==> src/rtl/spi_mst_txn_ctrl_pkg.sv <==
// Shared types and constants for the spi_master transaction controller.
// Also holds the byte-slot and length helpers used by the packer and the unpacker.
package spi_mst_txn_ctrl_pkg;

   localparam int FIFO_W          = 128;
   localparam int CTRL_START_BIT  = 7;
   localparam int STATUS_BUSY_BIT = 7;
   localparam int LEN_W           = 4;

   typedef enum logic [2:0] {
      ST_IDLE      = 3'd0,
      ST_FILL      = 3'd1,
      ST_START     = 3'd2,
      ST_WAIT_DONE = 3'd3,
      ST_DRAIN     = 3'd4
   } state_t;

   // Byte k of a FIFO word; slot 0 occupies the top byte so it is shifted first.
   function automatic logic [7:0] fifo_byte(input logic [FIFO_W-1:0] w, input logic [3:0] k);
      return w[7'd127 - {k, 3'b000} -: 8];
   endfunction

   function automatic logic [LEN_W-1:0] calc_len(input logic [4:0] cnt, input logic mode_16b);
      logic [4:0] units;
      if (mode_16b) begin
         units = (cnt + 5'd1) >> 3'd1;
      end else begin
         units = cnt;
      end
      return LEN_W'(units - 5'd1);
   endfunction

endpackage

==> src/rtl/spi_mst_txn_ctrl_if.sv <==
// Byte-stream and spi_master-facing signals of the transaction controller.
interface spi_mst_txn_ctrl_if;
   import spi_mst_txn_ctrl_pkg::*;

   logic [7:0]        in_data;
   logic              in_valid;
   logic              in_last;
   logic              in_ready;
   logic [7:0]        out_data;
   logic              out_valid;
   logic              out_last;
   logic              out_ready;
   logic [FIFO_W-1:0] mst_wfifo;
   logic [7:0]        mst_ctrl;
   logic [FIFO_W-1:0] mst_rfifo;
   logic [7:0]        mst_status;
   logic              busy;
   logic              err_timeout;

   modport master (
      input  in_data, in_valid, in_last, out_ready, mst_rfifo, mst_status,
      output in_ready, out_data, out_valid, out_last, mst_wfifo, mst_ctrl, busy, err_timeout
   );

   modport slave (
      output in_data, in_valid, in_last, out_ready, mst_rfifo, mst_status,
      input  in_ready, out_data, out_valid, out_last, mst_wfifo, mst_ctrl, busy, err_timeout
   );

endinterface

==> src/rtl/spi_mst_txn_ctrl_rx_unpacker.sv <==
// Holds the captured read FIFO and replays its first 'count' bytes as a registered
// valid/ready stream; data and valid stay put while the consumer stalls.
module spi_mst_txn_ctrl_rx_unpacker
   import spi_mst_txn_ctrl_pkg::*;
(
   input  logic              clk,
   input  logic              rst,
   input  logic              load,
   input  logic [FIFO_W-1:0] rx_word,
   input  logic [4:0]        count,
   input  logic              out_ready,
   output logic [7:0]        out_data,
   output logic              out_valid,
   output logic              out_last,
   output logic              done
);
   logic [FIFO_W-1:0] shadow_r;
   logic [4:0]        idx_r;
   logic [4:0]        num_r;
   logic [4:0]        idx_inc_s;
   logic [7:0]        data_r;
   logic              valid_r;
   logic              last_r;
   logic              hs_s;

   assign hs_s      = valid_r & out_ready;
   assign done      = hs_s & last_r;
   assign idx_inc_s = idx_r + 5'd1;

   // Shadow capture and output stage; advances one byte per accepted handshake
   always_ff @(posedge clk) begin
      if (rst) begin
         shadow_r <= '0;
         idx_r    <= 5'd0;
         num_r    <= 5'd0;
         data_r   <= 8'd0;
         valid_r  <= 1'b0;
         last_r   <= 1'b0;
      end else if (load) begin
         shadow_r <= rx_word;
         num_r    <= count;
         idx_r    <= 5'd0;
         data_r   <= fifo_byte(rx_word, 4'd0);
         valid_r  <= 1'b1;
         last_r   <= (count == 5'd1);
      end else if (hs_s) begin
         if (last_r) begin
            valid_r <= 1'b0;
            last_r  <= 1'b0;
            idx_r   <= 5'd0;
         end else begin
            idx_r   <= idx_inc_s;
            data_r  <= fifo_byte(shadow_r, idx_inc_s[3:0]);
            last_r  <= ((idx_inc_s + 5'd1) == num_r);
         end
      end
   end

   assign out_data  = data_r;
   assign out_valid = valid_r;
   assign out_last  = last_r;

endmodule

==> src/rtl/spi_mst_txn_ctrl.sv <==
// Transaction controller in front of spi_master: packs a byte stream into the write FIFO,
// runs the start/busy handshake and streams the captured read FIFO back out.
module spi_mst_txn_ctrl
   import spi_mst_txn_ctrl_pkg::*;
#(
   parameter bit          MODE_16B = 1'b1,
   parameter int unsigned BUSY_TO  = 1023
) (
   input logic                clk,
   input logic                rst,
   spi_mst_txn_ctrl_if.master bus
);
   state_t            state_r;
   state_t            state_nxt_s;
   logic [4:0]        cnt_r;
   logic [4:0]        cnt_inc_s;
   logic [15:0]       to_cnt_r;
   logic [FIFO_W-1:0] wfifo_r;
   logic [7:0]        ctrl_r;
   logic              err_r;
   logic              mst_busy_s;
   logic              in_ready_s;
   logic              accept_s;
   logic              to_hit_s;
   logic              load_rx_s;
   logic              timeout_s;
   logic              drain_done_s;
   logic [7:0]        rx_data_s;
   logic              rx_valid_s;
   logic              rx_last_s;
   logic              status_unused_s;

   assign mst_busy_s      = bus.mst_status[STATUS_BUSY_BIT];
   assign status_unused_s = ^bus.mst_status[6:0];
   assign cnt_inc_s       = cnt_r + 5'd1;
   assign to_hit_s        = ((to_cnt_r + 16'd1) == 16'(BUSY_TO));

   // IDLE refuses new work while a master left running by a reset is still shifting
   assign in_ready_s = ~rst & (((state_r == ST_IDLE) & ~mst_busy_s) |
                               ((state_r == ST_FILL) & (cnt_r < 5'd16)));
   assign accept_s   = bus.in_valid & in_ready_s;

   // State register
   always_ff @(posedge clk) begin
      if (rst) begin
         state_r <= ST_IDLE;
      end else begin
         state_r <= state_nxt_s;
      end
   end

   // Next-state decode plus one-cycle strobes for RX capture and timeout
   always_comb begin
      state_nxt_s = state_r;
      load_rx_s   = 1'b0;
      timeout_s   = 1'b0;
      case (state_r)
         ST_IDLE: begin
            if (accept_s) begin
               state_nxt_s = bus.in_last ? ST_START : ST_FILL;
            end else begin
               state_nxt_s = ST_IDLE;
            end
         end
         ST_FILL: begin
            if (accept_s && (bus.in_last || (cnt_inc_s == 5'd16))) begin
               state_nxt_s = ST_START;
            end else begin
               state_nxt_s = ST_FILL;
            end
         end
         ST_START: begin
            if (mst_busy_s) begin
               state_nxt_s = ST_WAIT_DONE;
            end else if (to_hit_s) begin
               state_nxt_s = ST_IDLE;
               timeout_s   = 1'b1;
            end else begin
               state_nxt_s = ST_START;
            end
         end
         ST_WAIT_DONE: begin
            if (!mst_busy_s) begin
               state_nxt_s = ST_DRAIN;
               load_rx_s   = 1'b1;
            end else if (to_hit_s) begin
               state_nxt_s = ST_IDLE;
               timeout_s   = 1'b1;
            end else begin
               state_nxt_s = ST_WAIT_DONE;
            end
         end
         ST_DRAIN: begin
            if (drain_done_s) begin
               state_nxt_s = ST_IDLE;
            end else begin
               state_nxt_s = ST_DRAIN;
            end
         end
         default: begin
            state_nxt_s = ST_IDLE;
         end
      endcase
   end

   // Packer, byte count, start/len register, timeout counter and sticky error
   always_ff @(posedge clk) begin
      if (rst) begin
         cnt_r    <= 5'd0;
         to_cnt_r <= 16'd0;
         wfifo_r  <= '0;
         ctrl_r   <= 8'd0;
         err_r    <= 1'b0;
      end else begin
         if (state_nxt_s != state_r) begin
            to_cnt_r <= 16'd0;
         end else if ((state_r == ST_START) || (state_r == ST_WAIT_DONE)) begin
            to_cnt_r <= to_cnt_r + 16'd1;
         end else begin
            to_cnt_r <= 16'd0;
         end

         if (accept_s) begin
            cnt_r <= cnt_inc_s;
            if (state_r == ST_IDLE) begin
               wfifo_r <= {bus.in_data, 120'd0};
            end else begin
               wfifo_r[7'd127 - {cnt_r[3:0], 3'b000} -: 8] <= bus.in_data;
            end
         end else if ((state_r != ST_IDLE) && (state_nxt_s == ST_IDLE)) begin
            cnt_r <= 5'd0;
         end

         if (accept_s && (state_nxt_s == ST_START)) begin
            ctrl_r <= {1'b1, 3'b000, calc_len(cnt_inc_s, MODE_16B)};
         end else if ((state_r == ST_START) && (state_nxt_s != ST_START)) begin
            ctrl_r[CTRL_START_BIT] <= 1'b0;
         end

         if (timeout_s) begin
            err_r <= 1'b1;
         end
      end
   end

   spi_mst_txn_ctrl_rx_unpacker u_rx (
      .clk       (clk),
      .rst       (rst),
      .load      (load_rx_s),
      .rx_word   (bus.mst_rfifo),
      .count     (cnt_r),
      .out_ready (bus.out_ready),
      .out_data  (rx_data_s),
      .out_valid (rx_valid_s),
      .out_last  (rx_last_s),
      .done      (drain_done_s)
   );

   assign bus.in_ready    = in_ready_s;
   assign bus.out_data    = rx_data_s;
   assign bus.out_valid   = rx_valid_s;
   assign bus.out_last    = rx_last_s;
   assign bus.mst_wfifo   = wfifo_r;
   assign bus.mst_ctrl    = ctrl_r;
   assign bus.busy        = (state_r != ST_IDLE);
   assign bus.err_timeout = err_r;

endmodule

==> src/flat_wrapper.sv <==
// flat-port wrapper written by rule: the top's interface ports become plain ports
module spi_mst_txn_ctrl_flat import spi_mst_txn_ctrl_pkg::*;
#(
   parameter bit          MODE_16B = 1'b1,
   parameter int unsigned BUSY_TO  = 1023
)
  (clk, rst, bus_in_data, bus_in_valid, bus_in_last, bus_out_ready, bus_mst_rfifo, bus_mst_status, bus_in_ready, bus_out_data, bus_out_valid, bus_out_last, bus_mst_wfifo, bus_mst_ctrl, bus_busy, bus_err_timeout);
  spi_mst_txn_ctrl_if bus_i ();
  input logic clk;
  input logic rst;
  input wire logic [$bits(bus_i.in_data)-1:0] bus_in_data;
  input wire logic [$bits(bus_i.in_valid)-1:0] bus_in_valid;
  input wire logic [$bits(bus_i.in_last)-1:0] bus_in_last;
  input wire logic [$bits(bus_i.out_ready)-1:0] bus_out_ready;
  input wire logic [$bits(bus_i.mst_rfifo)-1:0] bus_mst_rfifo;
  input wire logic [$bits(bus_i.mst_status)-1:0] bus_mst_status;
  output wire logic [$bits(bus_i.in_ready)-1:0] bus_in_ready;
  output wire logic [$bits(bus_i.out_data)-1:0] bus_out_data;
  output wire logic [$bits(bus_i.out_valid)-1:0] bus_out_valid;
  output wire logic [$bits(bus_i.out_last)-1:0] bus_out_last;
  output wire logic [$bits(bus_i.mst_wfifo)-1:0] bus_mst_wfifo;
  output wire logic [$bits(bus_i.mst_ctrl)-1:0] bus_mst_ctrl;
  output wire logic [$bits(bus_i.busy)-1:0] bus_busy;
  output wire logic [$bits(bus_i.err_timeout)-1:0] bus_err_timeout;
  assign bus_i.in_data = bus_in_data;
  assign bus_i.in_valid = bus_in_valid;
  assign bus_i.in_last = bus_in_last;
  assign bus_i.out_ready = bus_out_ready;
  assign bus_i.mst_rfifo = bus_mst_rfifo;
  assign bus_i.mst_status = bus_mst_status;
  assign bus_in_ready = bus_i.in_ready;
  assign bus_out_data = bus_i.out_data;
  assign bus_out_valid = bus_i.out_valid;
  assign bus_out_last = bus_i.out_last;
  assign bus_mst_wfifo = bus_i.mst_wfifo;
  assign bus_mst_ctrl = bus_i.mst_ctrl;
  assign bus_busy = bus_i.busy;
  assign bus_err_timeout = bus_i.err_timeout;
  spi_mst_txn_ctrl #(.MODE_16B(MODE_16B), .BUSY_TO(BUSY_TO)) u_core (.clk(clk), .rst(rst), .bus(bus_i));
endmodule
==> config.mk <==
export PLATFORM = ihp-sg13g2
export DESIGN_NAME = spi_mst_txn_ctrl_flat
export DESIGN_NICKNAME = d
export VERILOG_FILES = /design/src/rtl/spi_mst_txn_ctrl_pkg.sv /design/src/rtl/spi_mst_txn_ctrl_if.sv /design/src/rtl/spi_mst_txn_ctrl_rx_unpacker.sv /design/src/rtl/spi_mst_txn_ctrl.sv /design/src/flat_wrapper.sv
export SDC_FILE = /design/constraint.sdc
export NUM_CORES = 1
export LEC_CHECK = 0
export ABC_AREA = 1
export BUFFER_PORTS_ARGS = -buffer_cell sg13g2_buf_2
export CAP_MARGIN = 10
export CORE_MARGIN = 25
export CORE_UTILIZATION = 60
export DETAILED_ROUTE_END_ITERATION = 8
export PLACE_DENSITY = 0.88
export SYNTH_ARGS = -nofsm -noshare
export SYNTH_HDL_FRONTEND = slang
export SYNTH_SLANG_ARGS = --single-unit
==> constraint.sdc <==
create_clock -name clk -period 6.1 [get_ports clk]
set_input_delay 0.305 -clock clk [delete_from_list [all_inputs] [get_ports clk]]
set_output_delay 0.305 -clock clk [all_outputs]
set_load 0.01 [all_outputs]
==> flow_summary.yaml, run 1 <==
global_routing:
  track_usage_pct: 12.21
  grt_overflow: 0
  grt_pass1_vias: 13088
  grt_pass1_wl_mm: 94.38
  antenna_found_initial: 0
  grt_max_degree: 9
finish:
  fill_cells: 1777
  layout.nets: 2469
  final-seq-area_sq_mm: 0.01499
  layout.cells.non_filler: 2320
  multi_input_area_sq_mm: 0.009221
  area_growth_syn_to_layout_pct: 26.80
  drive_above_1_share_pct: 14.91
  diodes: 0
min_path:
  holdCritPathClass: "primary input to register"
clock_tree:
  clockBufferDepth: 3
  cts_buffers: 48
  ctsResizeCount: 0
  htreeDepth: 3
  cts_hold_buf: 0
  clockRootBuffer: "buf_8"
  cts_tree: "done"
  cts.sinks: 306
  clk_pin_slew_ns: 0.03
  clock_latency_ns: 0.31
  cts_setup_buffers: 0
yosys:
  synth-seq-cells: 306
  synth-simple-area-share_pct: 15.55
  synth_compound_gate_area_share_pct: 18.57
  yosysSeqAreaShare_pct: 57.48
  synth_cell_type_count: 26
  avgSynthCellArea_sq_um: 15.73
  synth_comb_area_leader: "compound AO/OA/AOI/OAI gates"
  synth-xor-area-share_pct: 1.224
  syn_area_sq_mm: 0.02608
  synthMuxAreaShare_pct: 0
  yosysWarnings: 1
  synthCells: 1658
power:
  p_total_mw: 4.575
  ir_drop_uv: 3600
  power.density_mw_per_mm2: 138.3
  p_leak_nw: 788.7
die:
  core_sq_mm: 0.04242
  fp.dieH_um: 258.5
  pin_count: 298
  nWellTaps: 0
  rows: 54
  die-area_sq_mm: 0.06682
  start_util_pct: 61.48
  die_x_um: 258.5
route:
  post_drt_via_cell_ratio: 5.774
  drt_pass1_iterations: 5
  avgRoutedWirePerCell_um: 27.37
  drt_iter0_markers: 958
  wirelength_mm: 63.50
  drc_errors: 0
  vias: 13396
  ant_nets: 0
critical_path:
  start_kind: "register"
  path_class: "register to register"
  path_max_fanout: 8
  end_kind: "register"
  critPathArrivalTime_ns: 2.53
  cp_data_required_time_ns: 6.26
placement:
  dp_hpwl_mm: 50.38
  dp_cells: 2270
  place.port_buffers: 287
  gp_congestion: 0.5558
sta:
  tightest_slew_ns: 0.5958
  setup_viol: 0
  hold_viol: 0
  slew_headroom_pct: 76.24
  rsz0062_at_grt: "no"
  whs_ns: 0.2052
  max_freq_ghz: 0.4221
  period_needed_ns: 2.369
  fin_crit_sh_pct: 38.84
  drv_fanout: 0
  fin_skew_ns: 0.007237
  slew_violations: 0
  finalSetupTns_ns: 0
job:
  drv_cap: 0
outcome:
  status: "finished, final reports clean"
-- cells in the final DEF (no fill, tap or decap), types with 5 or more instances in the layout --
cell / instances
and3_1: 7
nand3_1: 26
a22oi_1: 61
o21ai_1: 163
nand2b_1: 5
nor2b_1: 26
buf_8: 9
nor3_1: 13
xnor2_1: 16
inv_1: 160
nand4_1: 18
buf_16: 41
dfrbpq_1: 306
xor2_1: 6
buf_2: 287
a21oi_1: 298
tiehi: 306
buf_1: 148
and2_1: 16
nand2_1: 309
nor2_1: 85
-- worst paths after layout --
| kind | startpoint | to | slack (ns) | depth (start not counted) |
|---|---|---|---|---|
| max reg2reg | u_core.to_cnt_r[0]$_SDFF_PP0_ | u_core.to_cnt_r[2]$_SDFF_PP0_ | 3.73 | 15 |
| min reg2reg | u_core.bus.mst_wfifo[124]$_SDFFE_PP0P_ | u_core.bus.mst_wfifo[124]$_SDFFE_PP0P_ | 0.29 | 2 |
| min | bus_mst_rfifo[85] | u_core.u_rx.shadow_r[85]$_SDFFE_PP0P_ | 0.21 | 3 |
| max | u_core.to_cnt_r[0]$_SDFF_PP0_ | u_core.to_cnt_r[2]$_SDFF_PP0_ | 3.73 | 15 |
-- flip-flops by register name, summed over array words and instances (netlist names) --
| register | count |
|---|---|
| u_core.bus.mst_wfifo | 128 |
| u_core.u_rx.out_data | 8 |
| u_core.u_rx.out_last | 1 |
| u_core.state_r | 3 |
| u_core.bus.mst_ctrl | 5 |
| u_core.u_rx.num_r | 5 |
| u_core.u_rx.out_valid | 1 |
| u_core.u_rx.idx_r | 5 |
| u_core.bus.err_timeout | 1 |
| u_core.cnt_r | 5 |
| u_core.to_cnt_r | 16 |
| u_core.u_rx.shadow_r | 128 |
-- critical path: stages, from the launching register on --
cell	delay, ns
dfrbpq_1	0.23
nand2_2	0.08
nor2_2	0.13
nand4_1	0.19
nor3_2	0.18
nand4_1	0.25
nor2b_2	0.14
nand2_1	0.11
xnor2_1	0.13
nor2_2	0.08
nor2b_2	0.08
nor2b_2	0.05
nand2_1	0.04
nand4_1	0.20
buf_1	0.20
nor3_1	0.12
-- through the flow --
stage / setup slack (ns) / util [%] / area (sq um)
floorplan: 4.167 / - / 28310
global placement: 3.938 / 73.08 / 31000
detailed placement: 3.749 / 73.08 / 31000
CTS: 3.733 / 77.96 / 33070
global route: 3.473 / 77.96 / 33070
finish: 3.731 / 77.96 / 33070
-- kinds of logic (layout without fill, tap and decap cells) --
kind of cell,after synthesis,in the layout
flops,306,306
xor+xnor,22,22
compound gates,522,522
buf+inv,290,645
simple gates,516,516
other cells,2,309
-- power by group --
part | switching [mW] | internal, mW
sequential | 0.00511 | 2.74
combinational | 0.116 | 0.0501
clock | 0.586 | 1.08
total | 0.707 | 3.87
-- cells in the mapped netlist --
cell        n  area (sq um)
buf_8       2         47.17
nor2_2      2         21.77
and3_1      7         88.91
a21oi_1   298          2703
nor2b_1    26         235.9
and2_1     16         145.2
nor2b_2     3         38.10
nand3_1    26         235.9
inv_1     160         870.9
tielo       1         7.258
nor2_1     85         616.9
dfrbpq_1  306         14990
nor3_2      1         16.33
nand2_1   309          2243
nand2b_1    5         45.36
nand4_1    18         196.0
nor3_1     13         117.9
buf_1     122         885.4
o21ai_1   163          1479
nor4_1      2         21.77
tiehi       1         7.258
nand2_2     3         32.66
xnor2_1    16         232.2
buf_2       6         54.43
a22oi_1    61         661.8
xor2_1      6         87.09
-- cell type report --
cell class	count	area share, %
Inverter	160	2.633
Multi-Input combinational cell	1060	27.88
Clock buffer	50	6.265
Sequential cell	306	45.32
Tie cell	309	6.780
Timing Repair Buffer	435	11.12
-- metal layers --
| layer | GRT usage (%) | up-vias | wire length, um |
|---|---|---|---|
| Metal5 | 0 | - | 21 |
| Metal2 | 31.28 | 6228 | 33920 |
| Metal4 | 0.8036 | 2 | 2997 |
| Metal3 | 18.22 | 431 | 26560 |
| Metal1 | - | 6735 | - |
No activity file was read; power rests on OpenSTA's default activity.
==> run 2, diff against run 1 <==
--- a/config.mk
+++ b/config.mk
@@ -9,9 +9,9 @@
 export BUFFER_PORTS_ARGS = -buffer_cell sg13g2_buf_2
 export CAP_MARGIN = 10
 export CORE_MARGIN = 25
-export CORE_UTILIZATION = 60
+export CORE_UTILIZATION = 50
 export DETAILED_ROUTE_END_ITERATION = 8
-export PLACE_DENSITY = 0.88
+export PLACE_DENSITY = 0.78
 export SYNTH_ARGS = -nofsm -noshare
 export SYNTH_HDL_FRONTEND = slang
 export SYNTH_SLANG_ARGS = --single-unit
==> constraint.sdc (replaced) <==
create_clock -name clk -period 1.9 [get_ports clk]
set_input_delay 0.095 -clock clk [delete_from_list [all_inputs] [get_ports clk]]
set_output_delay 0.095 -clock clk [all_outputs]
set_load 0.01 [all_outputs]
==> run 2 against run 1 <==
Net effect:
- maximum frequency grew 15%
- critical path type unchanged
- die area grew 16%
- flip-flop and latch count is the same
- the flow now finishes with violations (negative setup slack)
==> flow_summary.yaml, run 2 (same netlist as run 1, synthesis figures left out) <==
outcome:
  status: "complete, but fails checks"
  violations: "negative setup slack"
route:
  dr_wl_metal4_mm: 3.178
  drt_pass1_iterations: 5
  drc_errors: 0
  metal2_length_mm: 36.20
  wirelength_mm: 66.70
  avgRoutedWirePerCell_um: 26.84
  drt_iter0_markers: 909
  dr_wl_metal3_mm: 27.24
  post_drt_via_cell_ratio: 5.629
  ant_nets: 0
  vias: 13988
clock_tree:
  htreeDepth: 3
  clk_pin_slew_ns: 0.02
  cts_buffers: 48
  clockRootBuffer: "buf_8"
  cts_tree: "done"
  clockBufferDepth: 3
  clock_latency_ns: 0.31
  cts.sinks: 306
sta:
  max_freq_ghz: 0.4837
  slew_violations: 0
  hold_viol: 0
  setup_viol: 22
  whs_ns: 0.02290
  slew_headroom_pct: 81.32
  rsz0062_at_grt: "yes"
  fin_crit_sh_pct: 108.8
  final.setup.worst_slack_ns: -0.1675
  fin_skew_ns: 0.01014
  tightest_slew_ns: 0.4683
  period_needed_ns: 2.068
  drv_fanout: 0
critical_path:
  crit_cells: 19
  path_buf_inv: 4
  path_class: "register to register"
  critPathArrivalTime_ns: 2.25
  start_kind: "register"
  rr_worst_depth: 19
  crit_top_cell: "nor2_2"
  cp_data_required_time_ns: 2.08
  cpMaxStageDelayCell: "dfrbpq_2"
  path_max_fanout: 7
  cp_top_family: "simple AND/OR/NAND/NOR gates"
  end_kind: "register"
  slowest_delay_ns: 0.19
  path_cells: "nand2_2, nor2_2, nand4_1, nor3_2, buf_2, nand3_1, xnor2_1, buf_1, nand2_1, nor2_2, nand2_2, nor2_2, nor2b_2, nor2b_1, nand2_1, nand4_1, buf_4, buf_8, nor3_2"
finish:
  final_area_sq_mm: 0.03531
  area_growth_syn_to_layout_pct: 35.38
  layout_common_cells: "buf_2, tiehi, dfrbpq_1"
  fill_cells: 2471
  finish.utilization_pct: 68.43
  final_common_cell: "buf_2"
  final-seq-area_sq_mm: 0.01500
  multi_input_area_sq_mm: 0.009391
  drive_above_1_share_pct: 16.86
  layout.nets: 2634
  diodes: 0
  layout.cells.non_filler: 2485
placement:
  dp_slack_ns: -0.1313
  dpl-instance-area_sq_mm: 0.03156
  gp_congestion: 0.5677
  dp_cells: 2332
  place.port_buffers: 287
  dp_hpwl_mm: 51.53
die:
  core_sq_mm: 0.05160
  rows: 60
  fp.dieH_um: 278.4
  nWellTaps: 0
  start_util_pct: 50.55
  pin_count: 298
  die_x_um: 278.4
  die-area_sq_mm: 0.07751
min_path:
  holdCritPathClass: "primary input to register"
  hold_depth: 3
job:
  drv_cap: 0
global_routing:
  grt_overflow: 0
  track_usage_pct: 10.89
  grt_max_degree: 9
  grt_pass1_wl_mm: 98.07
  grt_pass1_vias: 13578
  antenna_found_initial: 0
power:
  power.density_mw_per_mm2: 419.2
  ir_drop_uv: 16760
  p_leak_nw: 1237
[run 2: cell types whose count changed in the layout (fill, tap and decap cells not counted), sizes merged]
cell,change
buf,+90
dlygate4sd3,+75
[run 2: power by group]
group          internal, mW  total (mW)  switching (mW)
clock                  3.47        5.33            1.86
combinational         0.267       0.673           0.406
sequential             8.78        8.80          0.0138
[run 2: through the flow]
step / setup TNS, ns / total power, mW
after CTS: -0.1954 / 14.79
after global placement: 0 / 9.395
after floorplan: -0.1985 / 9.140
after global routing: -5.867 / 15.12
after detailed placement: -1.701 / 9.402
final: -2.922 / 14.80
[run 2: final timing paths]
path / from / to / slack, ns
setup / recovery: u_core.to_cnt_r[0]$_SDFF_PP0_ / u_core.to_cnt_r[3]$_SDFF_PP0_ / -0.17
hold / removal: bus_mst_rfifo[114] / u_core.u_rx.shadow_r[114]$_SDFFE_PP0P_ / 0.02
setup reg to reg: u_core.to_cnt_r[0]$_SDFF_PP0_ / u_core.to_cnt_r[3]$_SDFF_PP0_ / -0.17
hold reg to reg: u_core.bus.mst_wfifo[122]$_SDFFE_PP0P_ / u_core.bus.mst_wfifo[122]$_SDFFE_PP0P_ / 0.29
[run 2: cell type report]
| type | count | share of cell area, % |
|---|---|---|
| clock buffers | 50 | 5.868 |
| inverters | 160 | 2.471 |
| multi-input cells | 1060 | 26.60 |
| flip-flops and latches | 306 | 42.47 |
| tie cells | 309 | 6.351 |
| repair buffers | 600 | 16.25 |
[run 2: tightest hold or removal path, cell delays in order]
cell and delay [ns]:
buf_2 0.06, o21ai_1 0.10, a21oi_1 0.04
[run 2: metal layers]
layer	up-vias	part of all wire [%]	GRT usage [%]
Metal1	7074	-	-
Metal2	6422	54	28.87
Metal3	484	41	15.92
Metal4	8	4.8	0.1447
Metal5	-	0.12	0
[run 2: what timing repair did]
action | 4_1_cts | 5_1_grt
setup buffers | 22 | 10
endpoints found under the setup margin | 20 | 92
cloned | 0 | 0
resized for setup | 15 | 39
pin swaps | 13 | 16
hold buffers | 72 | 3
endpoints found under the hold margin | 72 | 3
==> run 3, diff against run 2 <==
--- a/config.mk
+++ b/config.mk
@@ -9,9 +9,10 @@
 export BUFFER_PORTS_ARGS = -buffer_cell sg13g2_buf_2
 export CAP_MARGIN = 10
 export CORE_MARGIN = 25
-export CORE_UTILIZATION = 50
+export CORE_UTILIZATION = 51
 export DETAILED_ROUTE_END_ITERATION = 8
-export PLACE_DENSITY = 0.78
+export PLACE_DENSITY = 0.79
 export SYNTH_ARGS = -nofsm -noshare
 export SYNTH_HDL_FRONTEND = slang
+export SYNTH_HIERARCHICAL = 1
 export SYNTH_SLANG_ARGS = --single-unit
==> constraint.sdc (replaced) <==
create_clock -name clk -period 1.9 [get_ports clk]
set_input_delay 0.095 -clock clk [delete_from_list [all_inputs] [get_ports clk]]
set_output_delay 0.095 -clock clk [all_outputs]
set_load 0.05 [all_outputs]
==> run 3 against run 2 <==
Net effect:
- the flow still finishes with violations (negative setup slack)
- clock power is 0.8% higher
- maximum frequency is 2.8% lower
- global-route usage is 0.50 points higher
- sequential share of layout area is 2.0 points lower
- hold slack better by 0.0087 ns
- critical path type unchanged
==> flow_summary.yaml, run 3 <==
yosys:
  ys_top_cells_by_area: "dfrbpq_1, nand2_1, a21oi_1, o21ai_1, inv_1"
  synth_comb_area_leader: "simple AND/OR/NAND/NOR gates"
  yosysWarnings: 5
  yosysMostFrequentCell: "nand2_1"
  synth_compound_gate_area_share_pct: 15.73
  synth_top_area_share_pct: 55.13
  synth-xor-area-share_pct: 0.8540
  synthCells: 1809
  synthFlopType: "dfrbpq_1"
  syn_area_sq_mm: 0.02719
  synthMuxAreaShare_pct: 0
  synthTopCellsByCount: "nand2_1, dfrbpq_1, a21oi_1"
  synth_cell_type_count: 30
  avgSynthCellArea_sq_um: 15.03
  synth-seq-cells: 306
  yosysTopAreaCell: "dfrbpq_1"
  yosysSeqAreaShare_pct: 55.13
  synth-simple-area-share_pct: 20.34
global_routing:
  grt_pass1_vias: 14692
  track_usage_pct: 11.39
  grt_max_degree: 9
  grt_pass1_wl_mm: 106.9
  grt_overflow: 0
  antenna_found_initial: 0
finish:
  final-seq-area_sq_mm: 0.01500
  area_growth_syn_to_layout_pct: 36.15
  multi_input_area_sq_mm: 0.01016
  layout.nets: 2821
  fill_cells: 2312
  final_common_cell: "nand2_1"
  drive_above_1_share_pct: 16.77
  final_area_sq_mm: 0.03702
  layout.cells.non_filler: 2672
  diodes: 0
  layout_common_cells: "nand2_1, buf_2, tiehi"
clock_tree:
  cts_buffers: 48
  clockRootBuffer: "buf_8"
  clockBufferDepth: 3
  cts_tree: "done"
  clock_latency_ns: 0.31
  clk_pin_slew_ns: 0.03
  htreeDepth: 3
  cts.sinks: 306
sta:
  max_freq_ghz: 0.4699
  setup_viol: 27
  final.setup.worst_slack_ns: -0.2280
  slew_headroom_pct: 78.66
  rsz0062_at_grt: "yes"
  fin_skew_ns: 0.008865
  drv_fanout: 0
  fin_crit_sh_pct: 112.0
  hold_viol: 0
  slew_violations: 0
  tightest_slew_ns: 0.5351
  period_needed_ns: 2.128
die:
  pin_count: 298
  start_util_pct: 52.04
  core_sq_mm: 0.05225
  die_x_um: 280.9
  nWellTaps: 0
  rows: 60
  fp.dieH_um: 280.9
  die-area_sq_mm: 0.07891
route:
  wirelength_mm: 71.88
  drc_errors: 0
  post_drt_via_cell_ratio: 5.632
  drt_iter0_markers: 1009
  drt_pass1_iterations: 5
  vias: 15048
  avgRoutedWirePerCell_um: 26.90
  ant_nets: 0
placement:
  gp_congestion: 0.5704
  dpl-instance-area_sq_mm: 0.03237
  place.port_buffers: 287
  dp_cells: 2461
  dp_hpwl_mm: 53.07
critical_path:
  cp_top_family: "simple AND/OR/NAND/NOR gates"
  path_buf_inv: 2
  cpMaxStageDelayCell: "dfrbpq_2"
  critPathArrivalTime_ns: 2.30
  slowest_delay_ns: 0.19
  path_cells: "nand2_2, nor2_2, nand3_1, nor3_2, nand3_1, buf_2, xnor2_1, nor2_1, nand2_2, nor2_2, nand2_2, nand2_2, nand2_2, inv_2, nand2_2, nor2_2, nor2_1, nor3_2"
  path_max_fanout: 6
  cp_data_required_time_ns: 2.07
  path_class: "register to register"
  start_kind: "register"
  crit_top_cell: "nand2_2"
  end_kind: "register"
power:
  p_leak_nw: 1217
  power.density_mw_per_mm2: 406.2
  ir_drop_uv: 9807
outcome:
  violations: "negative setup slack"
  status: "complete, but fails checks"
min_path:
  holdCritPathClass: "primary input to register"
job:
  drv_cap: 0
[run 3: changes by cell type after synthesis, moves of 17 or more]
cell     previous run  this run
a22oi_1            61        18
nand2_1           309       409
nand4_1            18         1
a21oi_1           298       262
inv_1             160       183
nor2b_1            26         7
nor2_1             85       113
nand3_1            26        93
[run 3: cells by family after synthesis]
family,after synthesis
DFF,306
and+or+nand+nor,701
xor gates and xnor gates,16
AOI/OAI and AO/OA,462
buffers and inverters,321
other,3
[run 3: repair_timing]
| action | CTS | global route |
|---|---|---|
| gates resized for setup | 0 | 42 |
| hold buffers | 128 | 1 |
| hold endpoints to repair | 128 | 1 |
| setup buffers | 0 | 32 |
| endpoints found under the setup margin | 0 | 100 |
[run 3: worst register-to-register path: cells and delay by family (launching register included)]
kind                   cells  stage delay (ns)
XOR/XNOR                   1             0.10
buffers and inverters      2             0.17
flip-flops                 1             0.19
AND/OR/NAND/NOR           15             1.51
[run 3: power breakdown]
part	internal [mW]	switching, mW	total, mW
Combinational	0.344	0.501	0.845
Clock	3.47	1.90	5.37
Sequential	8.80	0.0233	8.82
Total	12.6	2.42	15.0
[run 3: routing by layer]
layer	share of wire, %	global-route usage, %	vias up	routed length [um]
Metal1	-	-	7517	-
Metal2	54	29.48	6907	38540
Metal3	41	16.67	618	29420
Metal4	5.4	0.8100	6	3907
Metal5	0.014	0	-	10
[run 3: metrics by stage]
step	utilization, %	hold WS [ns]	total power [mW]	setup WS (ns)	TNS, ns
after global placement	61.95	0.2636	9.472	0.1176	0
after global routing	70.85	0.001372	15.35	-0.3320	-7.145
after detailed placement	61.95	0.2681	9.486	0.05217	0
final	70.85	0.03165	15.04	-0.2280	-3.705
after floorplan	-	0.1477	9.250	0.1623	0
after CTS	69.92	0.001197	14.97	0.02222	0
[run 3: worst paths after layout]
| kind | startpoint | end | slack [ns] | cells after the start |
|---|---|---|---|---|
| max | u_core/to_cnt_r[0]$_SDFF_PP0_ | u_core/bus.mst_ctrl[0]$_SDFFE_PP0P_ | -0.23 | 18 |
| min | bus_in_data[2] | u_core/bus.mst_wfifo[122]$_SDFFE_PP0P_ | 0.03 | 3 |
| max reg2reg | u_core/to_cnt_r[0]$_SDFF_PP0_ | u_core/bus.mst_ctrl[0]$_SDFFE_PP0P_ | -0.23 | 18 |
| min reg2reg | u_core/bus.mst_wfifo[127]$_SDFFE_PP0P_ | u_core/bus.mst_wfifo[127]$_SDFFE_PP0P_ | 0.29 | 2 |
[run 3: final cells by class]
type / count / share of cell area [%]
Multi-Input combinational cell: 1179 / 27.45
Tie cell: 309 / 6.057
Timing Repair Buffer: 642 / 17.63
Sequential cell: 306 / 40.51
Clock buffer: 50 / 5.596
Inverter: 186 / 2.749
